[src/rtl/xor_frame_parity_pkg.sv]
// xor_frame_parity_pkg: shared FSM state encodings and parity default for xor_frame_parity
package xor_frame_parity_pkg;

    typedef enum logic [1:0] {
        IDLE  = 2'd0,
        ACCUM = 2'd1,
        HOLD  = 2'd2
    } state_t;

    localparam int ODD_PARITY_DEFAULT = 0;

endpackage

[src/rtl/xor_frame_parity_xor_reduce.sv]
// xor_reduce: combinational WIDTH-bit XOR reduction with optional inversion (generalised nested-XOR mux)
module xor_reduce #(
    parameter int WIDTH = 8
) (
    input  logic [WIDTH-1:0] vec,
    input  logic             inv,
    output logic             par
);

    assign par = (^vec) ^ inv;

endmodule

[src/rtl/xor_frame_parity.sv]
// xor_frame_parity: per-frame column XOR, parity and beat count; optional parity check via XOR_FRAME_PARITY_CHECK_EN
module xor_frame_parity
    import xor_frame_parity_pkg::*;
#(
    parameter int WIDTH      = 8,
    parameter int CNT_W      = 8,
    parameter int ODD_PARITY = ODD_PARITY_DEFAULT
) (
    input  logic             clk,
    input  logic             rst,
    input  logic             in_valid,
    output logic             in_ready,
    input  logic [WIDTH-1:0] in_data,
    input  logic             in_last,
    output logic             out_valid,
    input  logic             out_ready,
    output logic [WIDTH-1:0] out_col_xor,
    output logic             out_parity,
    output logic [CNT_W-1:0] out_count
`ifdef XOR_FRAME_PARITY_CHECK_EN
    ,
    input  logic             in_parity,
    output logic             out_err
`endif
);

    state_t           state;
    logic [WIDTH-1:0] acc;
    logic [WIDTH-1:0] next_acc;
    logic [CNT_W-1:0] count;
    logic [CNT_W-1:0] next_count;
    logic             accept;

    assign in_ready    = state != HOLD;
    assign out_valid   = state == HOLD;
    assign accept      = in_valid & in_ready;
    assign out_col_xor = acc;
    assign out_count   = count;

    // Next accumulator/count for an accepted word; the first beat restarts the frame
    always_comb begin
        next_acc   = state == IDLE ? in_data : acc ^ in_data;
        next_count = state == IDLE ? CNT_W'(1) : (&count ? count : count + CNT_W'(1));
    end

    xor_reduce #(.WIDTH(WIDTH)) u_out_par (
        .vec (acc),
        .inv (1'(ODD_PARITY)),
        .par (out_parity)
    );

`ifdef XOR_FRAME_PARITY_CHECK_EN
    logic next_par;

    xor_reduce #(.WIDTH(WIDTH)) u_next_par (
        .vec (next_acc),
        .inv (1'(ODD_PARITY)),
        .par (next_par)
    );

    // Error flag captured with the last word, cleared when the result is consumed
    always_ff @(posedge clk) begin
        if (rst)
            out_err <= 1'b0;
        else if (accept && in_last)
            out_err <= in_parity != next_par;
        else if (out_valid && out_ready)
            out_err <= 1'b0;
    end
`endif

    // Frame FSM: accumulate accepted words, hold the result until the consumer takes it
    always_ff @(posedge clk) begin
        if (rst) begin
            state <= IDLE;
            acc   <= '0;
            count <= '0;
        end else if (accept) begin
            acc   <= next_acc;
            count <= next_count;
            state <= in_last ? HOLD : ACCUM;
        end else if (out_valid && out_ready) begin
            state <= IDLE;
        end
    end

endmodule

[config.mk]
export PLATFORM = asap7
export DESIGN_NAME = xor_frame_parity
export DESIGN_NICKNAME = d
export VERILOG_FILES = /design/src/rtl/xor_frame_parity_pkg.sv /design/src/rtl/xor_frame_parity_xor_reduce.sv /design/src/rtl/xor_frame_parity.sv
export SDC_FILE = /design/constraint.sdc
export NUM_CORES = 1
export LEC_CHECK = 0
export BUFFER_PORTS_ARGS = -buffer_cell BUFx2_ASAP7_75t_R
export CORE_ASPECT_RATIO = 1.4
export CORE_MARGIN = 2
export CORE_UTILIZATION = 40
export CORNER = TC
export CTS_BUF_LIST = BUFx4_ASAP7_75t_R BUFx8_ASAP7_75t_R
export CTS_CLUSTER_DIAMETER = 25
export DETAILED_ROUTE_END_ITERATION = 8
export PLACE_DENSITY = 0.71
export SLEW_MARGIN = 40
export SYNTH_ARGS = -nofsm -noshare
export SYNTH_HDL_FRONTEND = slang
export SYNTH_SLANG_ARGS = --single-unit
[constraint.sdc]
# times in ps, capacitances in fF
create_clock -name clk -period 410 [get_ports clk]
set_clock_uncertainty 5 [all_clocks]
set_input_delay 82 -clock clk [delete_from_list [all_inputs] [get_ports clk]]
set_output_delay 82 -clock clk [all_outputs]
set_load 10 [all_outputs]
[asap7_excerpts/config.mk]
# From asap7/config.mk (excerpt)
# The design's config.mk overrides what is set with ?=.
export DONT_USE_CELLS          = *x1p*_ASAP7* *xp*_ASAP7*
export DONT_USE_CELLS          += SDF* ICG*
export IO_PLACER_H             ?= M4
export IO_PLACER_V             ?= M5
export MIN_ROUTING_LAYER       ?= M2
export MIN_CLK_ROUTING_LAYER   ?= M4
export MAX_ROUTING_LAYER       ?= M7
[asap7_excerpts/tech.lef]
# From asap7/lef/asap7_tech_1x_201209.lef (excerpt)
LAYER M2
  TYPE ROUTING ;
  DIRECTION HORIZONTAL ;
  WIDTH 0.018 ;
  PITCH 0.045 0.036 ;
END M2
LAYER M3
  TYPE ROUTING ;
  DIRECTION VERTICAL ;
  PITCH 0.036 ;
  WIDTH 0.018 ;
END M3
LAYER M4
  TYPE ROUTING ;
  DIRECTION HORIZONTAL ;
  PITCH 0.048 ;
  WIDTH 0.024 ;
END M4
LAYER M5
  TYPE ROUTING ;
  DIRECTION VERTICAL ;
  PITCH 0.048 ;
  WIDTH 0.024 ;
END M5
LAYER M6
  TYPE ROUTING ;
  DIRECTION HORIZONTAL ;
  PITCH 0.064 ;
  WIDTH 0.032 ;
END M6
LAYER M7
  TYPE ROUTING ;
  DIRECTION VERTICAL ;
  PITCH 0.064 ;
  WIDTH 0.032 ;
  TYPE ROUTING ;
  DIRECTION VERTICAL ;
END M7
# From asap7/lef/asap7sc7p5t_28_R_1x_220121a.lef (excerpt)
SITE asap7sc7p5t
  CLASS CORE ;
  SIZE 0.054 BY 0.270 ;
END asap7sc7p5t
[asap7_excerpts/setRC.tcl]
# From asap7/setRC.tcl (excerpt)
# kohm/um and fF/um, for estimates until the routed wires are extracted.
set_layer_rc -layer M2 -resistance 4.62311E-02 -capacitance 1.84542E-01
set_layer_rc -layer M3 -resistance 3.63251E-02 -capacitance 1.53955E-01
set_layer_rc -layer M4 -resistance 2.03083E-02 -capacitance 1.89434E-01
set_layer_rc -layer M5 -resistance 1.93005E-02 -capacitance 1.71593E-01
set_layer_rc -layer M6 -resistance 1.18619E-02 -capacitance 1.76146E-01
set_layer_rc -layer M7 -resistance 1.25311E-02 -capacitance 1.47030E-01
set_wire_rc -signal -resistance 3.23151E-02 -capacitance 1.73323E-01
set_wire_rc -clock -resistance 5.13971E-02 -capacitance 1.44549E-01
[asap7_excerpts/cells.lib]
/* Excerpt of the cell library that the flow read, with its values unchanged. It holds, for a
   selection of cell families, the type with the most total area after synthesis (run 1). Some cells
   of the worst setup path after synthesis (run 1) are included. Some of that path's arcs have their
   delay table, in full. All files have the units and conditions of the first. Other cells,
   attributes and tables are omitted. */
/* asap7/lib/NLDM/asap7sc7p5t_AO_RVT_TT_nldm_211120.lib.gz */
library (asap7sc7p5t_AO_RVT_TT_nldm_211120) {
  delay_model : table_lookup;
  capacitive_load_unit (1,ff);
  leakage_power_unit : "1pW";
  time_unit : "1ps";
  voltage_unit : "1V";
  nom_temperature : 25;
  nom_voltage : 0.7;
  operating_conditions (PVT_0P7V_25C) {
    process : 1;
    temperature : 25;
    voltage : 0.7;
  }
  cell (AOI211x1_ASAP7_75t_R) {
    area : 0.17496;
    leakage_power () {
      value : 89.8689;
    }
    pin (Y) {
      direction : output;
      function : "(!A1 * !B * !C) + (!A2 * !B * !C)";
      max_capacitance : 46.08;
    }
    pin (A1) {
      direction : input;
      capacitance : 0.821352;
      rise_capacitance : 0.813361;
      fall_capacitance : 0.821352;
    }
    pin (A2) {
      direction : input;
      capacitance : 0.905058;
      rise_capacitance : 0.889274;
      fall_capacitance : 0.905058;
    }
    pin (B) {
      direction : input;
      capacitance : 0.880672;
      rise_capacitance : 0.866963;
      fall_capacitance : 0.880672;
    }
    pin (C) {
      direction : input;
      capacitance : 0.96419;
      rise_capacitance : 0.96419;
      fall_capacitance : 0.96351;
    }
  }
}
/* asap7/lib/NLDM/asap7sc7p5t_INVBUF_RVT_TT_nldm_220122.lib.gz */
library (asap7sc7p5t_INVBUF_RVT_TT_nldm_211120) {
  lu_table_template (delay_template_7x7_x1) {
    variable_1 : input_net_transition;
    variable_2 : total_output_net_capacitance;
  }
  cell (INVx1_ASAP7_75t_R) {
    area : 0.04374;
    leakage_power () {
      value : 51.1588;
    }
    pin (Y) {
      direction : output;
      function : "!A";
      max_capacitance : 46.08;
      timing () {
        related_pin : "A";
        timing_sense : negative_unate;
        timing_type : combinational;
        cell_rise (delay_template_7x7_x1) {
          index_1 ("5, 10, 20, 40, 80, 160, 320");
          index_2 ("0.72, 1.44, 2.88, 5.76, 11.52, 23.04, 46.08");
          values ( \
            "6.90715, 9.84125, 15.5755, 26.9756, 49.6911, 95.0852, 185.841", \
            "8.69936, 11.6159, 17.3129, 28.738, 51.4415, 96.774, 187.526", \
            "11.5932, 15.2686, 21.1646, 32.4575, 55.0418, 100.506, 191.151", \
            "15.6899, 20.6986, 28.2361, 39.9619, 62.513, 107.798, 198.791", \
            "21.0838, 28.1233, 38.7407, 54.3196, 77.9532, 123.03, 213.516", \
            "28.5652, 38.3047, 53.061, 74.7708, 106.1, 154.007, 243.749", \
            "38.8422, 52.0426, 72.259, 102.852, 146.785, 210.057, 305.864" \
          );
        }
      }
    }
    pin (A) {
      direction : input;
      capacitance : 0.619928;
      rise_capacitance : 0.619928;
      fall_capacitance : 0.619647;
    }
  }
}
/* asap7/lib/NLDM/asap7sc7p5t_OA_RVT_TT_nldm_211120.lib.gz */
library (asap7sc7p5t_OA_RVT_TT_nldm_211120) {
  cell (OA211x2_ASAP7_75t_R) {
    area : 0.11664;
    leakage_power () {
      value : 158.446;
    }
    pin (Y) {
      direction : output;
      function : "(A1 * B * C) + (A2 * B * C)";
      max_capacitance : 92.16;
    }
    pin (A1) {
      direction : input;
      capacitance : 0.488092;
      rise_capacitance : 0.483123;
      fall_capacitance : 0.488092;
    }
    pin (A2) {
      direction : input;
      capacitance : 0.516908;
      rise_capacitance : 0.516651;
      fall_capacitance : 0.516908;
    }
    pin (B) {
      direction : input;
      capacitance : 0.393812;
      rise_capacitance : 0.393812;
      fall_capacitance : 0.387549;
    }
    pin (C) {
      direction : input;
      capacitance : 0.404454;
      rise_capacitance : 0.404454;
      fall_capacitance : 0.395856;
    }
  }
}
/* asap7/lib/NLDM/asap7sc7p5t_SEQ_RVT_TT_nldm_220123.lib */
library (asap7sc7p5t_SEQ_RVT_TT_nldm_220123) {
  cell (DFFHQNx1_ASAP7_75t_R) {
    area : 0.2916;
    leakage_power () {
      value : 229.737;
    }
    pin (QN) {
      direction : output;
      function : "IQN";
      max_capacitance : 46.08;
    }
    pin (CLK) {
      direction : input;
      capacitance : 0.474736;
      rise_capacitance : 0.474467;
      fall_capacitance : 0.474736;
    }
    pin (D) {
      direction : input;
      capacitance : 0.558822;
      rise_capacitance : 0.558822;
      fall_capacitance : 0.555706;
    }
    ff (IQN,IQNN) {
      clocked_on : "CLK";
      next_state : "!D";
    }
  }
}
/* asap7/lib/NLDM/asap7sc7p5t_SIMPLE_RVT_TT_nldm_211120.lib.gz */
library (asap7sc7p5t_SIMPLE_RVT_TT_nldm_211120) {
  lu_table_template (delay_template_7x7_x1) {
    variable_1 : input_net_transition;
    variable_2 : total_output_net_capacitance;
  }
  cell (AND2x2_ASAP7_75t_R) {
    area : 0.08748;
    pin (Y) {
      direction : output;
      function : "(A * B)";
      max_capacitance : 92.16;
      timing () {
        related_pin : "A";
        timing_sense : positive_unate;
        timing_type : combinational;
        cell_fall (delay_template_7x7_x1) {
          index_1 ("5, 10, 20, 40, 80, 160, 320");
          index_2 ("1.44, 2.88, 5.76, 11.52, 23.04, 46.08, 92.16");
          values ( \
            "19.9919, 23.1239, 28.4419, 38.1415, 57.0317, 94.551, 169.473", \
            "21.725, 24.9537, 30.1952, 40.002, 58.8645, 96.4032, 171.287", \
            "25.4196, 28.5315, 33.8085, 43.554, 62.4467, 99.9708, 174.893", \
            "32.0602, 35.2617, 40.5906, 50.3558, 69.2527, 106.786, 181.715", \
            "42.0096, 45.4473, 51.0381, 60.9304, 79.8153, 117.313, 192.227", \
            "56.0245, 59.8294, 65.762, 75.786, 94.7709, 132.358, 207.182", \
            "75.3548, 79.7091, 86.2756, 96.7841, 115.751, 153.2, 228.1" \
          );
        }
      }
    }
    pin (A) {
      direction : input;
      capacitance : 0.483326;
      rise_capacitance : 0.483326;
      fall_capacitance : 0.470103;
    }
    pin (B) {
      direction : input;
      capacitance : 0.526322;
      rise_capacitance : 0.526025;
      fall_capacitance : 0.526322;
    }
  }
  cell (XNOR2x2_ASAP7_75t_R) {
    area : 0.16038;
    leakage_power () {
      value : 236.537;
    }
    pin (Y) {
      direction : output;
      function : "(A * B) + (!A * !B)";
      max_capacitance : 92.16;
    }
    pin (A) {
      direction : input;
      capacitance : 0.972655;
      rise_capacitance : 0.968393;
      fall_capacitance : 0.972655;
    }
    pin (B) {
      direction : input;
      capacitance : 0.940348;
      rise_capacitance : 0.940348;
      fall_capacitance : 0.83577;
    }
  }
}
# Cells and area after synthesis (run 1), for the excerpt's cell types
synth_cell_usage:
  columns: ["lib_cell", "n", "total_area_um2"]
  rows:
  - ["DFFHQNx1", 18, 5.249]
  - ["AOI211x1", 10, 1.750]
  - ["OA211x2", 13, 1.516]
  - ["INVx1", 23, 1.006]
  - ["XNOR2x2", 6, 0.962]
  - ["AND2x2", 4, 0.350]
  - ["other types (17)", 51, 4.957]
  - ["all cells", 125, 15.790]

# Cell delays on the worst setup path before layout (run 1)
# No wires, ideal clock.
synth_path_start:
  kind: "register to output"
  launch_clock_arrival_ps: 0.0
synth_path_arcs:
  columns: ["lib_cell", "pins", "edge_in_out", "in_slew_ps", "fanout", "load_fF", "cell_delay_ps"]
  rows:
  - ["DFFHQNx1", "CLK->QN", "rise->rise", 0.0, 7, 4.27, 64.4]
  - ["INVx1", "A->Y", "rise->fall", 48.5, 3, 1.59, 19.8]
  - ["AND2x2", "A->Y", "fall->fall", 21.9, 3, 11.61, 44.4]
  - ["INVx1", "A->Y", "fall->rise", 43.1, 1, 10.00, 57.7]
synth_capture:
  arrival_ps: 186.3
  required_ps: 323.0
  path_slack_ps: 136.7

==> impl_metrics.toml, run 1 <==
[floorplanning]
die_area_sq_um = 106
core_area_sq_um = 36.8
rows = 26
pin_count = 32
start_util_pct = 42.9
die_height_microns = 11.4
dieWidth_microns = 9.31

[power]
vdd_ir_drop_max_mv = 3.20
powerDensity_mw_per_mm2 = 7240
p_seq_share_pct = 41.6
pwr-share-clk_pct = 27.2
power.leakage_nw = 16.1
internal-power_mw = 0.0937
swShare_pct = 33.9
p_switching_mw = 0.0481
combPwrFrac_pct = 31.3

[clock_tree]
cts.htree.levels = 1
cts_tree = "done"
postCtsSetupBuffers = 0
numCtsBuffers = 3
cts_hold_buf = 0
cts_resized = 0
insertion_delay_ps = 52
clk_pin_slew_ps = 21
clock_path_buffers = 2
numClockSinks = 18
cts_root_buf = "BUFx4"

[route]
antenna_left = 0
drc_errors = 0
wl_m3_microns = 172
dr_wl_m4_microns = 39
vias = 1257
wire_per_inst_microns = 1.70
first_iter_violations = 10
wl_m2_microns = 120
drt_wl_total_microns = 350
firstDrtPassIters = 2
vias_per_cell = 6.10

[grt]
grt-ovfl-total = 0
m3_usage_pct = 7.88
busiest_layer = "M3"
grt_use_total_pct = 3.84
grt_pass1_wl_microns = 542
grt_pass1_vias = 1182
grt_start_max_net_pins = 25
grt_use_m4_pct = 1.96
grt_use_m2_pct = 7.13

[synth]
synth_top_area_share_pct = 33.2
syn_avg_cell_area_sq_um = 0.126
yosys-top-cells-area = "DFFHQNx1 33%, AOI211x1 11%, OA211x2 9.6%, INVx1 6.4%, XNOR2x2 6.1%"
syn_nets = 138
ys_ff_latch = 18
syn_inst = 125
synth_cell_type_count = 23
yosysTopAreaCell = "DFFHQNx1"
yosysSeqAreaShare_pct = 33.2
ys_warn_count = 1
synth_area_sq_um = 15.8

[critical_path]
critical_path_class = "reg2out"
crit_arrival_ps = 263
slowest_delay_ps = 67
crit_slowest_cell = "DFFHQNx1"
worst-path-buf-inv = 1
crit_top_cell = "XNOR2x2"
crit_family = "XOR/XNOR gates"
endpoint_kind = "output port"
path_max_fanout = 4
crit_required_ps = 323
worstPathCellList = "XOR2x2, XNOR2x2, XNOR2x2, BUFx2"
cp-start-kind = "register"

[sta]
fmax_mhz = 2860
slew-limit-headroom_pct = 56.2
maxSlewViolCount = 0
tightest_slew_ps = 140
hold_viol_final = 0
grt_setup_unrepaired = "false"
whs_ps = 43.9
setup_viol = 0
finalSetupTns_ps = 0
final_min_period_over_clock_period_pct = 85.3
min_period_ps = 350

[flow_run]
max_cap_viol_count = 0

[run_status]
status = "finished clean"

[place]
gpl.final_weighted_congestion = 0.506
port_buffers = 31
hpwlAfterDp_microns = 282

[cells_and_area]
area_growth_pct = 24.0
insertedDiodeCount = 0
ff_latch_area_sq_um = 5.25
multiInputGateArea_sq_um = 9.07
finalNetCount = 168
nFillCells = 214
drive_gt1_share_pct = 47.4
mostFrequentLayoutCell = "BUFx2"
mostFrequentLayoutCells = "31 x BUFx2, 23 x INVx1, 18 x DFFHQNx1, 13 x OA211x2, 10 x AOI211x1"

[worst_hold_path]
hp-class = "in2reg"
==> kinds of logic (layout without fill, tap and decap cells) <==
kind of cell,count (synthesis),in the layout,synth area share (%)
compound gates,42,42,32.2
buf+inv,29,58,9.33
xor+xnor,7,7,7.11
simple gates,29,29,18.1
flops,18,18,33.2
==> synthesized netlist by cell type <==
library cell,n
DFFHQNx1,18
AOI211x1,10
AND2x2,4
OR4x2,2
OR3x2,1
OR4x1,1
OR5x2,2
AO21x1,9
AOI21x1,1
OA21x2,9
NOR2x1,2
AND3x1,4
NAND2x1,3
AND5x1,2
NOR3x1,1
BUFx2,4
INVx1,23
AND4x1,1
OR3x1,6
OA211x2,13
BUFx3,2
XOR2x2,1
XNOR2x2,6
==> path summary, 6_finish.rpt <==
kind | start | end | slack [ps] | cells past startpoint
worst max-delay path | out_col_xor[6] | out_parity | 60 | 4
worst min-delay path | rst | out_count[7] | 44 | 2
worst min register to register | out_count[7] | out_count[7] | 60 | 1
worst max register to register | state[0] | out_count[2] | 114 | 4
==> final cells by class <==
class                           instances  area share [%]
Timing Repair Buffer                   31            11.5
Clock buffer                            4            2.46
Sequential cell                        18            26.8
Tap cell                               52            7.74
Multi-Input combinational cell         78            46.3
Inverter                               23            5.14
==> flip-flops by register name (all words and copies together), names as in the netlist <==
signal and flops:
out_count 8, out_col_xor 8, state 2
==> worst reg2reg max path, stage delays in order (launching register included) <==
cell and delay [ps]:
DFFHQNx1 85, AND3x1 93, NOR2x1 48, AND5x1 39, AO21x1 23
==> per-stage QoR <==
stage / utilization, % / power [mW] / cells / worst slack (ps) / cell area, sq um
finish: 53.3 / 0.142 / 206 / 60.1 / 19.6
CTS: 53.3 / 0.142 / 206 / 58.6 / 19.6
detailed placement: 51.9 / 0.106 / 202 / 107 / 19.1
global route: 53.3 / 0.146 / 206 / 53.0 / 19.6
floorplan: - / 0.0976 / 125 / 137 / 15.8
global placement: 51.9 / 0.105 / 202 / 112 / 19.1
==> power by group through the flow <==
| stage | combinational, mW | clock [mW] | sequential (mW) |
|---|---|---|---|
| after floorplan | 0.0377 | 0 | 0.0599 |
| after global placement | 0.0443 | 0 | 0.0610 |
| after detailed placement | 0.0447 | 0 | 0.0611 |
| after CTS | 0.0447 | 0.0385 | 0.0590 |
| after global routing | 0.0459 | 0.0404 | 0.0592 |
| final | 0.0443 | 0.0385 | 0.0589 |
==> layer usage <==
metal  up-vias  part of all wire [%]
M7           -                     0
M6           0                     0
M5           0                   4.9
M4          16                    11
M3          83                    49
M2         658                    34
M1         500                     -
Power figures use the tool's default switching activity.
==> run 2: changes to the inputs <==
PLACE_DENSITY = 0.74   (was 0.71)
clock period = 290 ps   (was 410 ps; I/O delays follow)
==> run 2 against run 1 <==
Effect of this change:
- the run now ends with negative setup slack unresolved
- non-clock buffer count is 10 higher
- critical endpoint unchanged
- register-to-register slack worse by 70 ps
- first-iteration DRC count rose by 80%
- combinational power up 66%
- wire length up 2.0%
- count of clock-buffer cells in the layout unchanged
- die area unchanged
==> impl_metrics.toml, run 2 (synthesis gave the netlist of run 1 again) <==
[sta]
finalSetupTns_ps = -20.9
final_min_period_over_clock_period_pct = 107
min_period_ps = 311
fmax_mhz = 3220
hold_viol_final = 0
setup_viol = 1
maxSlewViolCount = 0
grt_setup_unrepaired = "true"
tightest_slew_ps = 89.6
setup_slack_ps = -20.9
slew-limit-headroom_pct = 72.0

[critical_path]
rrSetupSlack_ps = 44
crit_required_ps = 227
cp-start-kind = "register"
endpoint_kind = "output port"
r2r-start = "state[0]"
critical_path.startpoint = "out_col_xor[7]"
r2r_cells = 5
path_max_fanout = 4
reg2reg_to = "out_count[3]"
crit_arrival_ps = 248
critical_path_class = "reg2out"

[clock_tree]
clk_pin_slew_ps = 22
cts_root_buf = "BUFx4"
insertion_delay_ps = 51
numCtsBuffers = 3
clock_path_buffers = 2
cts.htree.levels = 1
numClockSinks = 18
cts_hold_buf = 0
cts_tree = "done"

[grt]
grt_start_max_net_pins = 25
grt_use_total_pct = 4.00
grt-ovfl-total = 0
grt_pass1_wl_microns = 579
grt_pass1_vias = 1283

[floorplanning]
die_height_microns = 11.4
dieWidth_microns = 9.31
pin_count = 32
core_area_sq_um = 36.8
rows = 26
die_area_sq_um = 106
start_util_pct = 42.9

[worst_hold_path]
min_from = "rst"
whs_endpoint = "out_count[3]"
hp-class = "in2reg"
hold_path_depth = 2

[route]
drc_errors = 0
wire_per_inst_microns = 1.65
wl_m3_microns = 174
dr_wl_m4_microns = 31
highest_layer = "M5"
first_iter_violations = 18
vias = 1292
wl_m2_microns = 132
antenna_left = 0
firstDrtPassIters = 2
vias_per_cell = 5.98
drt_wl_total_microns = 357

[cells_and_area]
mostFrequentLayoutCell = "BUFx2"
insertedDiodeCount = 0
final_core_util_pct = 55.8
mostFrequentLayoutCells = "30 x BUFx2, 23 x INVx1, 18 x DFFHQNx1, 13 x OA211x2"
ff_latch_area_sq_um = 5.25
finalNetCount = 178
drive_gt1_share_pct = 50.6
nFillCells = 217
area_growth_pct = 30.0
multiInputGateArea_sq_um = 9.07

[power]
vdd_ir_drop_max_mv = 5.48
power.leakage_nw = 17.8
powerDensity_mw_per_mm2 = 10100

[run_status]
violations = "negative setup slack"
status = "complete, but fails checks"

[place]
port_buffers = 31
hpwlAfterDp_microns = 278
gpl.final_weighted_congestion = 0.511

[flow_run]
max_cap_viol_count = 0
==> run 2: cell types whose count changed in the layout (fill, tap and decap cells not counted) <==
cell | before | now
BUFx3 | 0 | 10
BUFx2 | 31 | 30
BUFx6f | 0 | 1
==> run 2: area by class of cell <==
type,instances,area share [%]
timing repair buffer,41,15.6
inverter,23,4.90
sequential,18,25.6
tap,52,7.39
multi-input combinational,78,44.2
clock buffer,4,2.34
==> run 2: worst max-delay path, cell delays in order, from the launching register on <==
cell and delay [ps]:
DFFHQNx1 67, XNOR2x2 41, XNOR2x2 29, XNOR2x2 35, BUFx6f 23
==> run 2: stage by stage <==
step | worst slack [ps] | total power, mW | hold WS [ps] | instances | instance area, sq um
after CTS | -20.7 | 0.208 | 19.2 | 216 | 20.5
after floorplan | 40.7 | 0.138 | 48.7 | 125 | 15.8
after global routing | -25.5 | 0.213 | 19.5 | 216 | 20.5
after detailed placement | 23.2 | 0.151 | 58.5 | 206 | 19.4
final | -20.9 | 0.208 | 19.1 | 216 | 20.5
after global placement | 25.5 | 0.151 | 57.3 | 206 | 19.4
==> run 2: worst max-delay path by stage <==
stage | slack [ps] | to | cells past startpoint
2_1_floorplan | 41 | in_ready | 3
3_3_place_gp | 26 | out_parity | 4
3_5_place_dp | 23 | out_parity | 4
4_1_cts | -21 | out_parity | 4
5_1_grt | -26 | out_parity | 4
6_report | -21 | out_parity | 4
==> run 2: what timing repair did <==
action | 4_1_cts | 5_1_grt
resized for setup | 3 | 0
endpoints found under the setup margin | 2 | 1
setup buffers | 6 | 0
pin swaps | 2 | 0
==> run 2: report_power, final <==
group / switching (mW) / leakage [nW] / internal [mW] / total (mW)
Clock: 0.0231 / 0.597 / 0.0302 / 0.0534
Sequential: 0.00307 / 4.01 / 0.0776 / 0.0807
Combinational: 0.0423 / 13.2 / 0.0311 / 0.0735
==> run 2: routing by layer <==
metal  up-vias  GRT usage [%]
M1         520              -
M2         679           8.20
M3          77           7.94
M4          16           1.70
M5           0           1.55
M6           0              0
M7           -              0
